<file path="config.mk">
export PLATFORM = asap7
export DESIGN_NAME = csa_resolve_pipe
export DESIGN_NICKNAME = d
export VERILOG_FILES = /design/src/rtl/csa_pkg.sv /design/src/rtl/cpa_slice.sv /design/src/rtl/csa_resolve_pipe.sv
export SDC_FILE = /design/constraint.sdc
export NUM_CORES = 1
export LEC_CHECK = 0
export ABC_AREA = 1
export BUFFER_PORTS_ARGS = -buffer_cell BUFx4_ASAP7_75t_R
export CORE_MARGIN = 1
export CORE_UTILIZATION = 45
export CORNER = BC
export DETAILED_ROUTE_END_ITERATION = 10
export PLACE_DENSITY = 0.66
export SYNTH_ARGS = -nofsm -noshare
export SYNTH_HDL_FRONTEND = slang
export SYNTH_SLANG_ARGS = --single-unit
</file>
<file path="constraint.sdc">
# times in ps, capacitances in fF
create_clock -name clk -period 283 [get_ports clk]
set_input_delay 28.3 -clock clk [delete_from_list [all_inputs] [get_ports clk]]
set_output_delay 28.3 -clock clk [all_outputs]
set_load 3 [all_outputs]
</file>
<file path="src/rtl/csa_pkg.sv">
// Shared constants and helpers for the carry-save compressor and the
// carry-propagate resolver of the GEMV accumulation path.
//   S_WIDTH : width of the redundant sum vector
//   C_WIDTH : width of the redundant carry vector (>= S_WIDTH)
//   R_WIDTH : width of the resolved binary total
//   SLICE   : bits resolved per pipeline stage
//   NSTAGE  : number of resolver stages, ceil(R_WIDTH / SLICE)
package csa_pkg;

  localparam int S_WIDTH = 22;
  localparam int C_WIDTH = 23;
  localparam int R_WIDTH = C_WIDTH + 1;
  localparam int SLICE   = 8;

  function automatic int calc_nstage(input int r_width, input int slice);
    return (r_width + slice - 1) / slice;
  endfunction

  localparam int NSTAGE = calc_nstage(R_WIDTH, SLICE);

  // Lowest result bit resolved by stage k.
  function automatic int slice_lo(input int k);
    return k * SLICE;
  endfunction

  // Bits resolved by stage k; only the top stage can be narrower than SLICE.
  function automatic int slice_width(input int k);
    int remaining;
    remaining = R_WIDTH - k * SLICE;
    return (remaining < SLICE) ? remaining : SLICE;
  endfunction

endpackage

</file>
<file path="src/rtl/cpa_slice.sv">
// Combinational W-bit ripple slice of the carry-propagate adder.
//   a, b : operand slices
//   cin  : carry from the previous slice
//   sum  : W-bit slice result
//   cout : carry into the next slice
module cpa_slice
  import csa_pkg::*;
#(
  parameter int W = SLICE
) (
  input  logic [W-1:0] a,
  input  logic [W-1:0] b,
  input  logic         cin,
  output logic [W-1:0] sum,
  output logic         cout
);

  assign {cout, sum} = {1'b0, a} + {1'b0, b} + {{W{1'b0}}, cin};

endmodule

</file>
<file path="src/rtl/csa_resolve_pipe.sv">
// Pipelined carry-propagate resolver: turns the CSA sum/carry pair into a
// binary total, one SLICE-bit slice per stage with the carry registered
// between stages. Valid/ready on both sides with global-stall back-pressure.
//   clk, rst            : clock, asynchronous active-high reset
//   in_valid / in_ready : input handshake (in_ready = ~stall, combinational)
//   in_s, in_c          : redundant sum / carry vectors, unsigned
//   out_valid/out_ready : output handshake
//   out_sum             : registered in_s + in_c, exact
module csa_resolve_pipe
  import csa_pkg::*;
(
  input  logic               clk,
  input  logic               rst,
  input  logic               in_valid,
  output logic               in_ready,
  input  logic [S_WIDTH-1:0] in_s,
  input  logic [C_WIDTH-1:0] in_c,
  output logic               out_valid,
  input  logic               out_ready,
  output logic [R_WIDTH-1:0] out_sum
);

  // Skew registers keep operands shifted down so each stage always adds the
  // low bits of what it receives.
  localparam int SKEW_W = R_WIDTH - SLICE;

  logic              stall;
  logic              advance;
  logic [NSTAGE-1:0] valid_q;
  logic [R_WIDTH-1:0] res_q   [NSTAGE];
  logic [SKEW_W-1:0]  a_q     [NSTAGE-1];
  logic [SKEW_W-1:0]  b_q     [NSTAGE-1];
  logic               carry_q [NSTAGE-1];

  assign stall     = valid_q[NSTAGE-1] & ~out_ready;
  assign advance   = ~stall;
  assign in_ready  = advance;
  assign out_valid = valid_q[NSTAGE-1];
  assign out_sum   = res_q[NSTAGE-1];

  // Bubbles shift along with real data; nothing is collapsed under stall.
  // NOTE: sequential state uses non-blocking assignments so every register
  // samples pre-edge values, whatever the statement order.
  always_ff @(posedge clk or posedge rst) begin
    if (rst) begin
      valid_q <= '0;
    end else if (advance) begin
      valid_q <= {valid_q[NSTAGE-2:0], in_valid};
    end
  end

  for (genvar k = 0; k < NSTAGE; k++) begin : g_stage
    localparam int LO = slice_lo(k);
    localparam int W  = slice_width(k);

    logic [R_WIDTH-1:0] a_src;
    logic [R_WIDTH-1:0] b_src;
    logic [R_WIDTH-1:0] res_src;
    logic [R_WIDTH-1:0] res_nxt;
    logic               cin;
    logic               src_valid;
    logic [W-1:0]       sum;
    logic               cout;

    if (k == 0) begin : g_first
      assign a_src     = R_WIDTH'(in_s);
      assign b_src     = R_WIDTH'(in_c);
      assign res_src   = '0;
      assign cin       = 1'b0;
      assign src_valid = in_valid;
    end else begin : g_rest
      assign a_src     = {{SLICE{1'b0}}, a_q[k-1]};
      assign b_src     = {{SLICE{1'b0}}, b_q[k-1]};
      assign res_src   = res_q[k-1];
      assign cin       = carry_q[k-1];
      assign src_valid = valid_q[k-1];
    end

    cpa_slice #(.W(W)) u_slice (
      .a   (a_src[W-1:0]),
      .b   (b_src[W-1:0]),
      .cin (cin),
      .sum (sum),
      .cout(cout)
    );

    // NOTE: the default copy comes first so every bit is assigned on every
    // pass and no latch is inferred.
    always_comb begin
      res_nxt          = res_src;
      res_nxt[LO +: W] = sum;
    end

    // Data only moves with a valid token, so bubbles leave the last result
    // in place instead of loading whatever sits on the bus.
    // NOTE: data registers are reset too, so out_sum reads 0 after reset
    // and no stale partial result survives a mid-stream reset.
    always_ff @(posedge clk or posedge rst) begin
      if (rst) begin
        res_q[k] <= '0;
      end else if (advance && src_valid) begin
        res_q[k] <= res_nxt;
      end
    end

    if (k < NSTAGE - 1) begin : g_skew
      always_ff @(posedge clk or posedge rst) begin
        if (rst) begin
          a_q[k]     <= '0;
          b_q[k]     <= '0;
          carry_q[k] <= 1'b0;
        end else if (advance && src_valid) begin
          a_q[k]     <= a_src[R_WIDTH-1:SLICE];
          b_q[k]     <= b_src[R_WIDTH-1:SLICE];
          carry_q[k] <= cout;
        end
      end
    end else begin : g_top
      // The top slice consumes the last operand bits; its carry-out is
      // always 0 because the total fits in R_WIDTH bits.
      logic [R_WIDTH-W-1:0] unused_a_hi;
      logic [R_WIDTH-W-1:0] unused_b_hi;
      logic                 unused_cout;
      assign unused_a_hi = a_src[R_WIDTH-1:W];
      assign unused_b_hi = b_src[R_WIDTH-1:W];
      assign unused_cout = cout;
    end
  end

endmodule

</file>
Word level (Yosys, flattened, before mapping)
Cells that the tools add are included.
{ "totals": {"reg_bits": 95, "latch_bits": 0, "n_memories": 0, "mem_bits_ro": 0, "ramBits": 0, "output_inout_bits": 26} }
{ "op_classes": {"div_mod_pow": 0, "add_sub_neg": 5, "reduce_logical": 3, "n_mux": 0, "n_eq_ne": 0, "mul": 0, "shifts": 0, "order_cmp": 0, "n_bitwise": 3} }
{ "op_table": {"columns": ["op", "n"], "rows": [
  ["adder 8 x 8 -> 9 bit", 2],
  ["adder 9 x 1 -> 9 bit", 1],
  ["adder 6 x 7 -> 8 bit", 1],
  ["adder 8 x 1 -> 8 bit", 1],
  ["logical AND 1 bit", 3],
  ["inverter 1 bit", 2],
  ["AND 1 bit", 1]
]} }

Depth between registers and ports, before layout
Gate-level depths: netlist (run 1).
{ "logic_depth": {"word_depth": 4, "mapped_depth": 9} }

By module
From an unflattened synthesis (run 1), not the netlist that was laid out.
{ "hier_totals": {"cells_unflattened": 738, "hier_area_um2": 97.132} }
{ "modules_own_cells": {"columns": ["module", "area_per_inst_um2", "n_inst", "cells_per_inst"], "rows": [
  ["csa_resolve_pipe", 70.932, 1, 504],
  ["cpa_slice", 8.733, 3, 78]
]} }

Least setup slack after synthesis (run 1)
No wires, ideal clock.
{ "synth_path": {"path_kind": "reg-to-reg", "from": "register carry_q (netlist bit g_stage[1].cin)", "to": "register res_q (netlist bit g_stage[2].res_src[12])", "path_stages_with_launch": 9, "arrival_time_ps": 191.3, "setup_slack_ps": 76.5, "setup_ps": 15.2, "t_required_ps": 267.8, "path_buffers": 0, "period_less_slack_ps": 206.5, "cell_sequence": "DFFASRHQNx1 -> INVx1 -> FAx1 -> INVx1 -> FAx1 -> INVx1 -> AO21x2 -> XOR2x1 -> OAI21x1"} }
{ "synth_via": {"elab_chain_cells": 1} }
{ "synth_lines": {"columns": ["element", "line_no", "rtl"], "rows": [
  ["from (decl)", "csa_resolve_pipe.sv:33", "logic carry_q [NSTAGE-1];"],
  ["from (signal, indexed assignment)", "csa_resolve_pipe.sv:115", "carry_q[k] <= cout;"],
  ["adder 9 x 1 -> 9 bit", "cpa_slice.sv:18", "assign {cout, sum} = {1'b0, a} + {1'b0, b} + {{W{1'b0}}, cin};"],
  ["to (signal, indexed assignment)", "csa_resolve_pipe.sv:102", "res_q[k] <= res_nxt;"],
  ["to (decl)", "csa_resolve_pipe.sv:30", "logic [R_WIDTH-1:0] res_q [NSTAGE];"]
]} }
No other way between the ends.
A chain may end at the register's enable or synchronous reset.

Worst setup path in the final report (run 1)
{ "layout_path": {"from": "register valid_q[2]", "to": "register res_q (netlist bit g_stage[1].res_src[3])"} }
{ "layout_via": {"elab_chain_cells": 3} }
{ "layout_lines": {"columns": ["element", "line_no", "rtl"], "rows": [
  ["from (decl)", "csa_resolve_pipe.sv:29", "logic [NSTAGE-1:0] valid_q;"],
  ["from (signal assigned)", "csa_resolve_pipe.sv:48", "valid_q <= {valid_q[NSTAGE-2:0], in_valid};"],
  ["AND 1 bit", "csa_resolve_pipe.sv:35", "assign stall = valid_q[NSTAGE-1] & ~out_ready;"],
  ["inverter 1 bit", "csa_resolve_pipe.sv:36", "assign advance = ~stall;"],
  ["logical AND 1 bit", "csa_resolve_pipe.sv:101", "end else if (advance && src_valid) begin"]
]} }
No other way between the ends.

==> results of run 1 <==
==> power breakdown <==
part	switching, mW	leakage, nW	total (mW)	internal [mW]
Sequential	0.180	11.1	0.954	0.774
Combinational	0.642	30.9	1.23	0.587
Clock	0.178	1.23	0.284	0.106
==> worst paths after layout <==
path                                              end  slack (ps)  cells after the start
min in group asynchronous                  out_sum[6]           8                      3
worst max register to register  g_stage[1].res_src[3]          47                      6
worst min register to register  g_stage[1].res_src[0]          39                      1
max in group asynchronous                      b_q[6]         230                      3
worst min-delay path            g_stage[1].res_src[1]           4                      3
worst max-delay path            g_stage[1].res_src[3]          47                      6
==> kinds of logic after synthesis <==
group                      share of synthesized area
DFF                                           0.4737
xor gates and xnor gates                     0.05178
other                                      0.0005754
AOI/OAI and AO/OA                             0.1881
and+or+nand+nor                               0.1966
adders and majority gates                    0.01611
buffers and inverters                        0.07307
==> cell usage in the layout, fill, tap and decap left out, types with 13 or more instances in the layout <==
cell type / synthesis / final
AND2x2: 26 / 26
AO21x1: 62 / 62
AOI21x1: 31 / 31
BUFx2: 7 / 25
BUFx4: 0 / 83
DFFASRHQNx1: 95 / 95
INVx1: 61 / 60
NAND2x1: 36 / 36
NOR2x1: 72 / 72
OAI21x1: 22 / 22
TIEHIx1: 1 / 95
XOR2x2: 13 / 13
==> sequential cells by signal, summed over array words and instances, names as in the netlist <==
register         flops
a_q                 20
b_q                 22
valid_q              3
g_stage.res_src     24
out_sum             24
g_stage.cin          2
==> area by class of cell <==
cell class / instances / area [um2] / share of cell area
repair buffers: 101 / 9.667 / 0.1055
clock inverters: 6 / 0.5249 / 0.005729
flip-flops and latches: 95 / 36.01 / 0.3931
inverters: 66 / 3.018 / 0.03294
multi-input cells: 325 / 34.41 / 0.3756
clock buffers: 10 / 1.094 / 0.01194
tie cells: 95 / 4.155 / 0.04535
well taps: 94 / 2.741 / 0.02992
==> synthesized netlist by cell type (5+ instances only) <==
cell type    number
FAx1              6
DFFASRHQNx1      95
BUFx2             7
AO21x1           62
NOR2x2            5
AND2x2           26
NAND2x1          36
BUFx3             8
OAI21x1          22
INVx1            61
XOR2x2           13
AND3x1            5
NOR2x1           72
OAI22x1           6
XNOR2x2           5
OA21x2            5
AOI21x1          31
==> per-stage QoR <==
step	hold slack (ps)	std cells
2_1_floorplan	31.22	603
3_3_place_gp	38.97	751
3_5_place_dp	39.49	751
4_1_cts	2.642	792
5_1_grt	1.663	792
6_report	3.956	792
==> routing by layer <==
metal	track usage	wire, um	vias up
M7	0	0	-
M6	0	0	0
M5	0.02381	51	0
M4	0.02586	90	53
M3	0.1196	510	201
M2	0.1645	506	2532
M1	-	-	1857
==> critical path: cells and delay by family (launching register included) <==
family                 cells  cell delay (ps)
AOI/OAI and AO/OA          2               37
and+or+nand+nor            2               54
DFF                        1               51
buffers and inverters      2               72
==> timing repair <==
| action | CTS | global route |
|---|---|---|
| setup buffers | 0 | 0 |
| hold endpoints to repair | 25 | 0 |
| hold buffers | 25 | 0 |
==> flow_metrics.py, run 1 <==
metrics = {
    "run_status": {
        "status": "complete, no violations",
    },
    "placed_design": {
        "hpwl_um": 897.1,
        "routabilityCongestion": 0.5390,
        "place_area_um2": 88.18,
        "io_buffers": 74,
        "dp_slack_ps": 51.22,
    },
    "sta": {
        "setup-violations-final": 0,
        "rsz0062_at_grt": "false",
        "finalHoldViolations": 0,
        "fin_worst_skew_ps": 2.684,
        "setup_ws_ps": 46.98,
        "tightest_slew_ps": 152.1,
        "fmax_ghz": 4.237,
        "period_share": 0.8340,
        "tns_ps": 0,
        "finalCriticalPeriod_ps": 236.0,
        "slew_headroom": 0.5248,
        "final-max-slew-violation-count": 0,
    },
    "power_and_ir_drop": {
        "power_density_nw_per_um2": 26930,
        "ir_drop_v": 0.005993,
        "power_leakage_nw": 43.26,
        "p_total_mw": 2.467,
    },
    "yosys": {
        "ys_top_cells_by_area": "DFFASRHQNx1 47%, NOR2x1 8.3%, AO21x1 7.1%, AOI21x1 4.8%, NAND2x1 4.1%",
        "syn_area_um2": 76.02,
        "ys_ff_latch": 95,
        "yosys_warnings": 1,
        "async_flop_share": 1.000,
        "ys_dominant_reg_cell": "DFFASRHQNx1",
        "ys_seq_area_frac": 0.4737,
        "syn_area_per_cell_um2": 0.1494,
        "yosysTopAreaCellShare": 0.4737,
        "synth.largest_area_cell": "DFFASRHQNx1",
        "syn_inst": 509,
        "synth.distinct_cells": 35,
    },
    "worst_setup_path": {
        "critical_path_class": "reg -> reg",
        "setup.worst_path.start_class": "flip-flop",
        "crit_path_start": "valid_q[2]",
        "cpPeakStageDelay_ps": 52,
        "crit_fanout": 35,
        "critPathSlowestCell": "INVx1",
        "r2r-start": "valid_q[2]",
        "worstPathArrival_ps": 270,
        "path_cells": "NOR2x2 > INVx3 > AND2x4 > INVx1 > AO21x1 > OAI22x1",
        "worst_setup_path_end_kind": "flip-flop",
        "required_ps": 317,
    },
    "layout": {
        "n_antenna_cell": 0,
        "fillerInstances": 910,
        "area_growth_pct": 20.52,
        "post-route-util": 0.5571,
        "nets": 748,
        "fin_area_um2": 91.62,
        "drive_gt1_frac": 0.2736,
    },
    "route": {
        "drt-initial-drc-count": 100,
        "routed-via-count": 4643,
        "drtPass1Iterations": 3,
        "drc_errors": 0,
        "drt_wl_total_mm": 1.159,
        "ant_nets": 0,
        "via_per_inst": 5.862,
        "routedWlPerCell_um": 1.463,
    },
    "hold_path": {
        "hp-class": "in -> reg",
        "min_from": "in_s[1]",
    },
    "cts": {
        "cts_tree": "built",
        "numCtsBuffers": 9,
        "cts.sinks": 95,
        "cts-root-buf": "BUFx4",
        "clk_pin_slew_ps": 22,
        "cts-resized-gates": 0,
        "clk_latency_ps": 48,
        "h-tree-depth": 3,
        "clockBufferDepth": 2,
    },
    "global_route": {
        "grt_pass1_vias": 4422,
        "grt_usage": 0.06735,
        "grt_start_max_net_pins": 96,
        "grt_pass1_wl_mm": 2.014,
        "gr-total-overflow": 0,
    },
    "die": {
        "core-area_um2": 164.5,
        "fp.dieW_um": 15.00,
        "die_y_um": 15.00,
        "ios": 75,
        "rows": 47,
        "die_area_um2": 224.9,
        "initial_core_util": 0.4622,
    },
    "flow_run": {
        "cap_violations": 0,
    },
}
Power figures use the tool's default switching activity.
==> run 2: changes to the inputs <==
- PLACE_DENSITY: 0.66 -> 0.69
- clock period: 283 -> 200 ps (I/O delays scaled with it)
==> run 2 against run 1 <==
Compared with the run above: sequential share of layout area decreased by 2.1 points; first-iteration DRC count is 28% higher; design area increased by 5.6%; cell count increased by 7.6%; non-clock buffer count grew 60; utilization is 3.1 points higher; combinational power rose by 52%; clock-buffer cell count shrank 1; critical path depth unchanged; via count is 5.3% higher; maximum frequency increased by 21%; clock skew is 1.6 ps higher.
==> flow_metrics.py, run 2 (same netlist as run 1, synthesis figures left out) <==
metrics = {
    "cts": {
        "cts.sinks": 95,
        "numCtsBuffers": 9,
        "clockBufferDepth": 2,
        "clk_pin_slew_ps": 22,
        "cts_tree": "built",
        "clk_latency_ps": 50,
        "cts-root-buf": "BUFx4",
        "h-tree-depth": 3,
    },
    "route": {
        "drtPass1Iterations": 3,
        "drc_errors": 0,
        "drt-initial-drc-count": 128,
        "routed-via-count": 4889,
        "routedWlPerCell_um": 1.447,
        "drt_wl_total_mm": 1.233,
        "via_per_inst": 5.738,
        "ant_nets": 0,
    },
    "power_and_ir_drop": {
        "power_leakage_nw": 46.72,
        "seq_power_share": 0.370,
        "pwr-share-comb": 0.519,
        "swShare": 0.4059,
        "power_density_nw_per_um2": 37280,
        "ir_drop_v": 0.008601,
        "netSwitchingPower_mw": 1.463,
        "power.internal_mw": 2.142,
        "clock_power_share": 0.112,
        "p_total_mw": 3.606,
    },
    "sta": {
        "hold_slack_ps": 6.234,
        "tns_ps": 0,
        "period_share": 0.9785,
        "slew_headroom": 0.6880,
        "tightest_slew_ps": 99.83,
        "finalCriticalPeriod_ps": 195.7,
        "final-max-slew-violation-count": 0,
        "fin_worst_skew_ps": 4.289,
        "finalHoldViolations": 0,
        "setup-violations-final": 0,
        "fmax_ghz": 5.110,
    },
    "worst_setup_path": {
        "crit_path_start": "valid_q[2]",
        "required_ps": 237,
        "setup.worst_path.start_class": "flip-flop",
        "critical_path_class": "reg -> reg",
        "crit_path_end": "a_q[27]",
        "worstPathArrival_ps": 232,
        "rr_worst_depth": 6,
        "r2r-start": "valid_q[2]",
        "rr_endpoint": "a_q[27]",
        "r2r_setup_slack_ps": 4,
        "worst_setup_path_end_kind": "flip-flop",
        "crit_fanout": 48,
    },
    "layout": {
        "area_growth_pct": 27.22,
        "final_cell_mix": "95 x DFFASRHQNx1, 95 x TIEHIx1, 83 x BUFx4, 72 x NOR2x1, 63 x BUFx2",
        "nets": 808,
        "n_antenna_cell": 0,
        "fillerInstances": 868,
        "fin_area_um2": 96.71,
        "drive_gt1_frac": 0.3325,
    },
    "die": {
        "core-area_um2": 164.5,
        "initial_core_util": 0.4622,
        "die_y_um": 15.00,
        "ios": 75,
        "fp.dieW_um": 15.00,
        "die_area_um2": 224.9,
        "rows": 47,
    },
    "global_route": {
        "grt_usage": 0.07264,
        "grt_pass1_wl_mm": 2.170,
        "gr-total-overflow": 0,
        "grt_start_max_net_pins": 49,
        "grt_pass1_vias": 4842,
    },
    "placed_design": {
        "hpwl_um": 966.1,
        "place_area_um2": 89.84,
        "io_buffers": 74,
        "routabilityCongestion": 0.5575,
    },
    "hold_path": {
        "min_from": "in_c[7]",
        "hp-class": "in -> reg",
    },
    "run_status": {
        "status": "complete, no violations",
    },
    "flow_run": {
        "cap_violations": 0,
    },
}
-- run 2: layout make-up --
cell class	count	area, um2	share of cell area
flip-flops and latches	95	36.01	0.3724
clock inverters	7	0.8748	0.009046
well taps	94	2.741	0.02834
tie cells	95	4.155	0.04297
multi-input cells	325	34.41	0.3558
repair buffers	161	14.57	0.1506
inverters	66	3.033	0.03136
clock buffers	9	0.9185	0.009498
-- run 2: how the worst min path moves through the flow --
stage          slack (ps)                     to  depth (start not counted)
2_1_floorplan          23                a_q[18]                          1
3_3_place_gp           39  g_stage[1].res_src[0]                          1
3_5_place_dp           40         g_stage[1].cin                          1
4_1_cts                 5         g_stage[1].cin                          4
5_1_grt                 5         g_stage[1].cin                          4
6_report                6         g_stage[1].cin                          4
-- run 2: worst max-delay path, stage by stage (launching register included) --
cell         delay (ps)
DFFASRHQNx1          52
NOR2x2               18
INVx3                 8
AND2x4               21
BUFx6f               22
NOR2x1               17
AO21x1               15
-- run 2: layer usage --
layer  share of wire  vias to the layer above  wire [um]  global-route usage
M7                 0                        -          0                   0
M4             0.067                       54         83             0.01835
M3              0.47                      210        576              0.1351
M1                 -                     1974          -                   -
M5             0.046                        0         57             0.02927
M2              0.42                     2651        516              0.1757
M6                 0                        0          0                   0
-- run 2: what timing repair did --
action,CTS,global route
endpoints found under the setup margin,1,4
resized for setup,0,2
pin swaps,0,3
hold buffers,63,0
endpoints found under the hold margin,53,0
setup buffers,1,4
-- run 2: through the flow --
stage          setup WS (ps)  utilization  instances
6_report               4.304       0.5880        852
5_1_grt              -0.5821       0.5880        852
4_1_cts               0.1234       0.5856        848
3_5_place_dp           10.86       0.5463        768
3_3_place_gp           13.01       0.5463        768
2_1_floorplan         -6.505            -        603
-- run 2: power groups by stage --
| stage | logic [mW] | clock network, mW | registers [mW] |
|---|---|---|---|
| 3_3_place_gp | 1.81 | 0 | 1.35 |
| 5_1_grt | 1.97 | 0.429 | 1.35 |
| 4_1_cts | 1.87 | 0.411 | 1.33 |
| 2_1_floorplan | 1.52 | 0 | 1.33 |
| 6_report | 1.87 | 0.402 | 1.33 |
| 3_5_place_dp | 1.83 | 0 | 1.36 |
==> run 3: changes to the inputs <==
- CORE_UTILIZATION: 45 -> 50
- PLACE_DENSITY: 0.69 -> 0.75
- REMOVE_ABC_BUFFERS: default -> 1
==> run 3 against run 2 <==
Compared with the run above: clock power increased by 18%; combinational power hardly changed; sequential power barely moved; critical path depth is 2 lower; die area fell by 8.7%; sequential cell count unchanged; worst hold slack improved by 1.3 ps.
==> flow_metrics.py, run 3 (same netlist as run 1, synthesis figures left out) <==
metrics = {
    "cts": {
        "h-tree-depth": 3,
        "cts-root-buf": "BUFx4",
        "cts.sinks": 95,
        "numCtsBuffers": 9,
        "clk_pin_slew_ps": 20,
        "clockBufferDepth": 2,
        "cts_tree": "built",
        "clk_latency_ps": 49,
    },
    "sta": {
        "final-max-slew-violation-count": 0,
        "finalHoldViolations": 0,
        "slew_headroom": 0.7517,
        "period_share": 0.9705,
        "setup-violations-final": 0,
        "tightest_slew_ps": 79.44,
        "setup_ws_ps": 5.900,
        "fmax_ghz": 5.152,
        "finalCriticalPeriod_ps": 194.1,
        "fin_worst_skew_ps": 3.329,
    },
    "hold_path": {
        "hp-class": "in -> reg",
        "min_from": "in_c[3]",
        "hold_depth": 4,
        "whs_endpoint": "g_stage[1].res_src[3]",
    },
    "power_and_ir_drop": {
        "power_leakage_nw": 46.97,
        "p_total_mw": 3.679,
        "ir_drop_v": 0.009008,
        "power_density_nw_per_um2": 38090,
    },
    "worst_setup_path": {
        "path_buf_inv": 3,
        "cpPeakStageDelay_ps": 53,
        "cpLargestDelayFamily": "flip-flops",
        "critPathSlowestCell": "DFFASRHQNx1",
        "rr_worst_depth": 9,
        "cp.depth": 4,
        "setup.worst_path.start_class": "flip-flop",
        "r2r_setup_slack_ps": 8,
        "required_ps": 180,
        "r2r-start": "a_q[16]",
        "crit_fanout": 13,
        "worstPathArrival_ps": 174,
        "rr_endpoint": "g_stage[2].res_src[13]",
        "path_cells": "NOR2x2 > INVx3 > BUFx4f > BUFx4",
        "critical_path_class": "reg -> out",
        "worst_setup_path_end_kind": "output pin",
    },
    "layout": {
        "n_antenna_cell": 0,
        "final_cell_mix": "95 x DFFASRHQNx1, 95 x TIEHIx1, 83 x BUFx4, 72 x NOR2x1, 64 x BUFx2",
        "nets": 805,
        "seq_area_um2": 36.01,
        "multi_input_area_um2": 34.41,
        "drive_gt1_frac": 0.3338,
        "fillerInstances": 766,
        "area_growth_pct": 27.06,
    },
    "die": {
        "initial_core_util": 0.5104,
        "ios": 75,
        "core-area_um2": 148.9,
        "die_area_um2": 205.3,
        "rows": 45,
        "die_y_um": 14.33,
        "fp.dieW_um": 14.33,
    },
    "placed_design": {
        "io_buffers": 74,
        "routabilityCongestion": 0.5276,
        "dp_slack_ps": 8.630,
        "hpwl_um": 954.9,
    },
    "global_route": {
        "gr-total-overflow": 0,
        "grt_usage": 0.08275,
        "grt_pass1_vias": 5045,
        "grt_pass1_wl_mm": 2.253,
        "grt_start_max_net_pins": 34,
    },
    "route": {
        "via_per_inst": 5.929,
        "drt_wl_total_mm": 1.288,
        "ant_nets": 0,
        "drtPass1Iterations": 4,
        "drt-initial-drc-count": 88,
        "routedWlPerCell_um": 1.524,
        "routed-via-count": 5010,
        "drc_errors": 0,
    },
    "run_status": {
        "status": "complete, no violations",
    },
    "flow_run": {
        "cap_violations": 0,
    },
}
==> run 3: changes by cell type in the layout (fill, tap and decap cells not counted), sizes merged <==
cell     previous run  this run
BUF               170       173
CKINVDC             1         0
INV                72        67
==> run 3: metrics by stage <==
step | area, um2 | instances | setup TNS, ps | hold slack (ps) | util
2_1_floorplan | 77.58 | 581 | -273.8 | 22.92 | -
3_3_place_gp | 89.73 | 764 | 0 | 38.46 | 0.6024
3_5_place_dp | 89.73 | 764 | 0 | 38.66 | 0.6024
4_1_cts | 96.42 | 844 | 0 | 5.979 | 0.6474
5_1_grt | 96.59 | 845 | -0.1509 | 4.812 | 0.6486
6_report | 96.59 | 845 | 0 | 7.542 | 0.6486
==> run 3: how the worst max path moves through the flow <==
stage / start / end / slack [ps]
2_1_floorplan: valid_q[2] / g_stage[1].res_src[3] / -39
3_3_place_gp: g_stage[1].cin / g_stage[2].res_src[13] / 13
3_5_place_dp: b_q[0] / out_sum[20] / 9
4_1_cts: valid_q[2] / in_ready / 5
5_1_grt: g_stage[1].cin / g_stage[2].res_src[13] / -0.2
6_report: valid_q[2] / in_ready / 6
==> run 3: area by class of cell <==
cell class,instances,area share
Tie cell,95,0.04302
Inverter,66,0.03185
Clock inverter,1,0.0009057
Multi-Input combinational cell,325,0.3562
Tap cell,90,0.02717
Sequential cell,95,0.3728
Clock buffer,15,0.01992
Timing Repair Buffer,158,0.1481
==> run 3: what timing repair did <==
action | in CTS | in global routing
hold endpoints to repair | 54 | 0
setup buffers | 1 | 1
gates resized for setup | 0 | 5
pin swaps | 1 | 6
hold buffers | 63 | 0
setup endpoints to repair | 1 | 5
==> run 3: worst reg2reg max path: cells and delay by family (launching register included) <==
kind            cells  stage delay [ps]
fa+ha+maj           1               22
simple gates        2               18
xor+xnor            1               16
buf+inv             2               29
flops               1               45
compound gates      3               48
==> run 3: metal layers <==
metal	GRT usage	vias to the layer above	wire length, um
M7	0	-	0
M5	0.02975	0	50
M4	0.02151	54	97
M1	-	1966	-
M2	0.1763	2748	464
M3	0.1761	242	676
M6	0	0	0
==> run 3: power breakdown <==
part | switching [mW] | internal, mW | total (mW)
Clock | 0.235 | 0.240 | 0.475
Combinational | 0.960 | 0.903 | 1.86
Sequential | 0.245 | 1.10 | 1.34
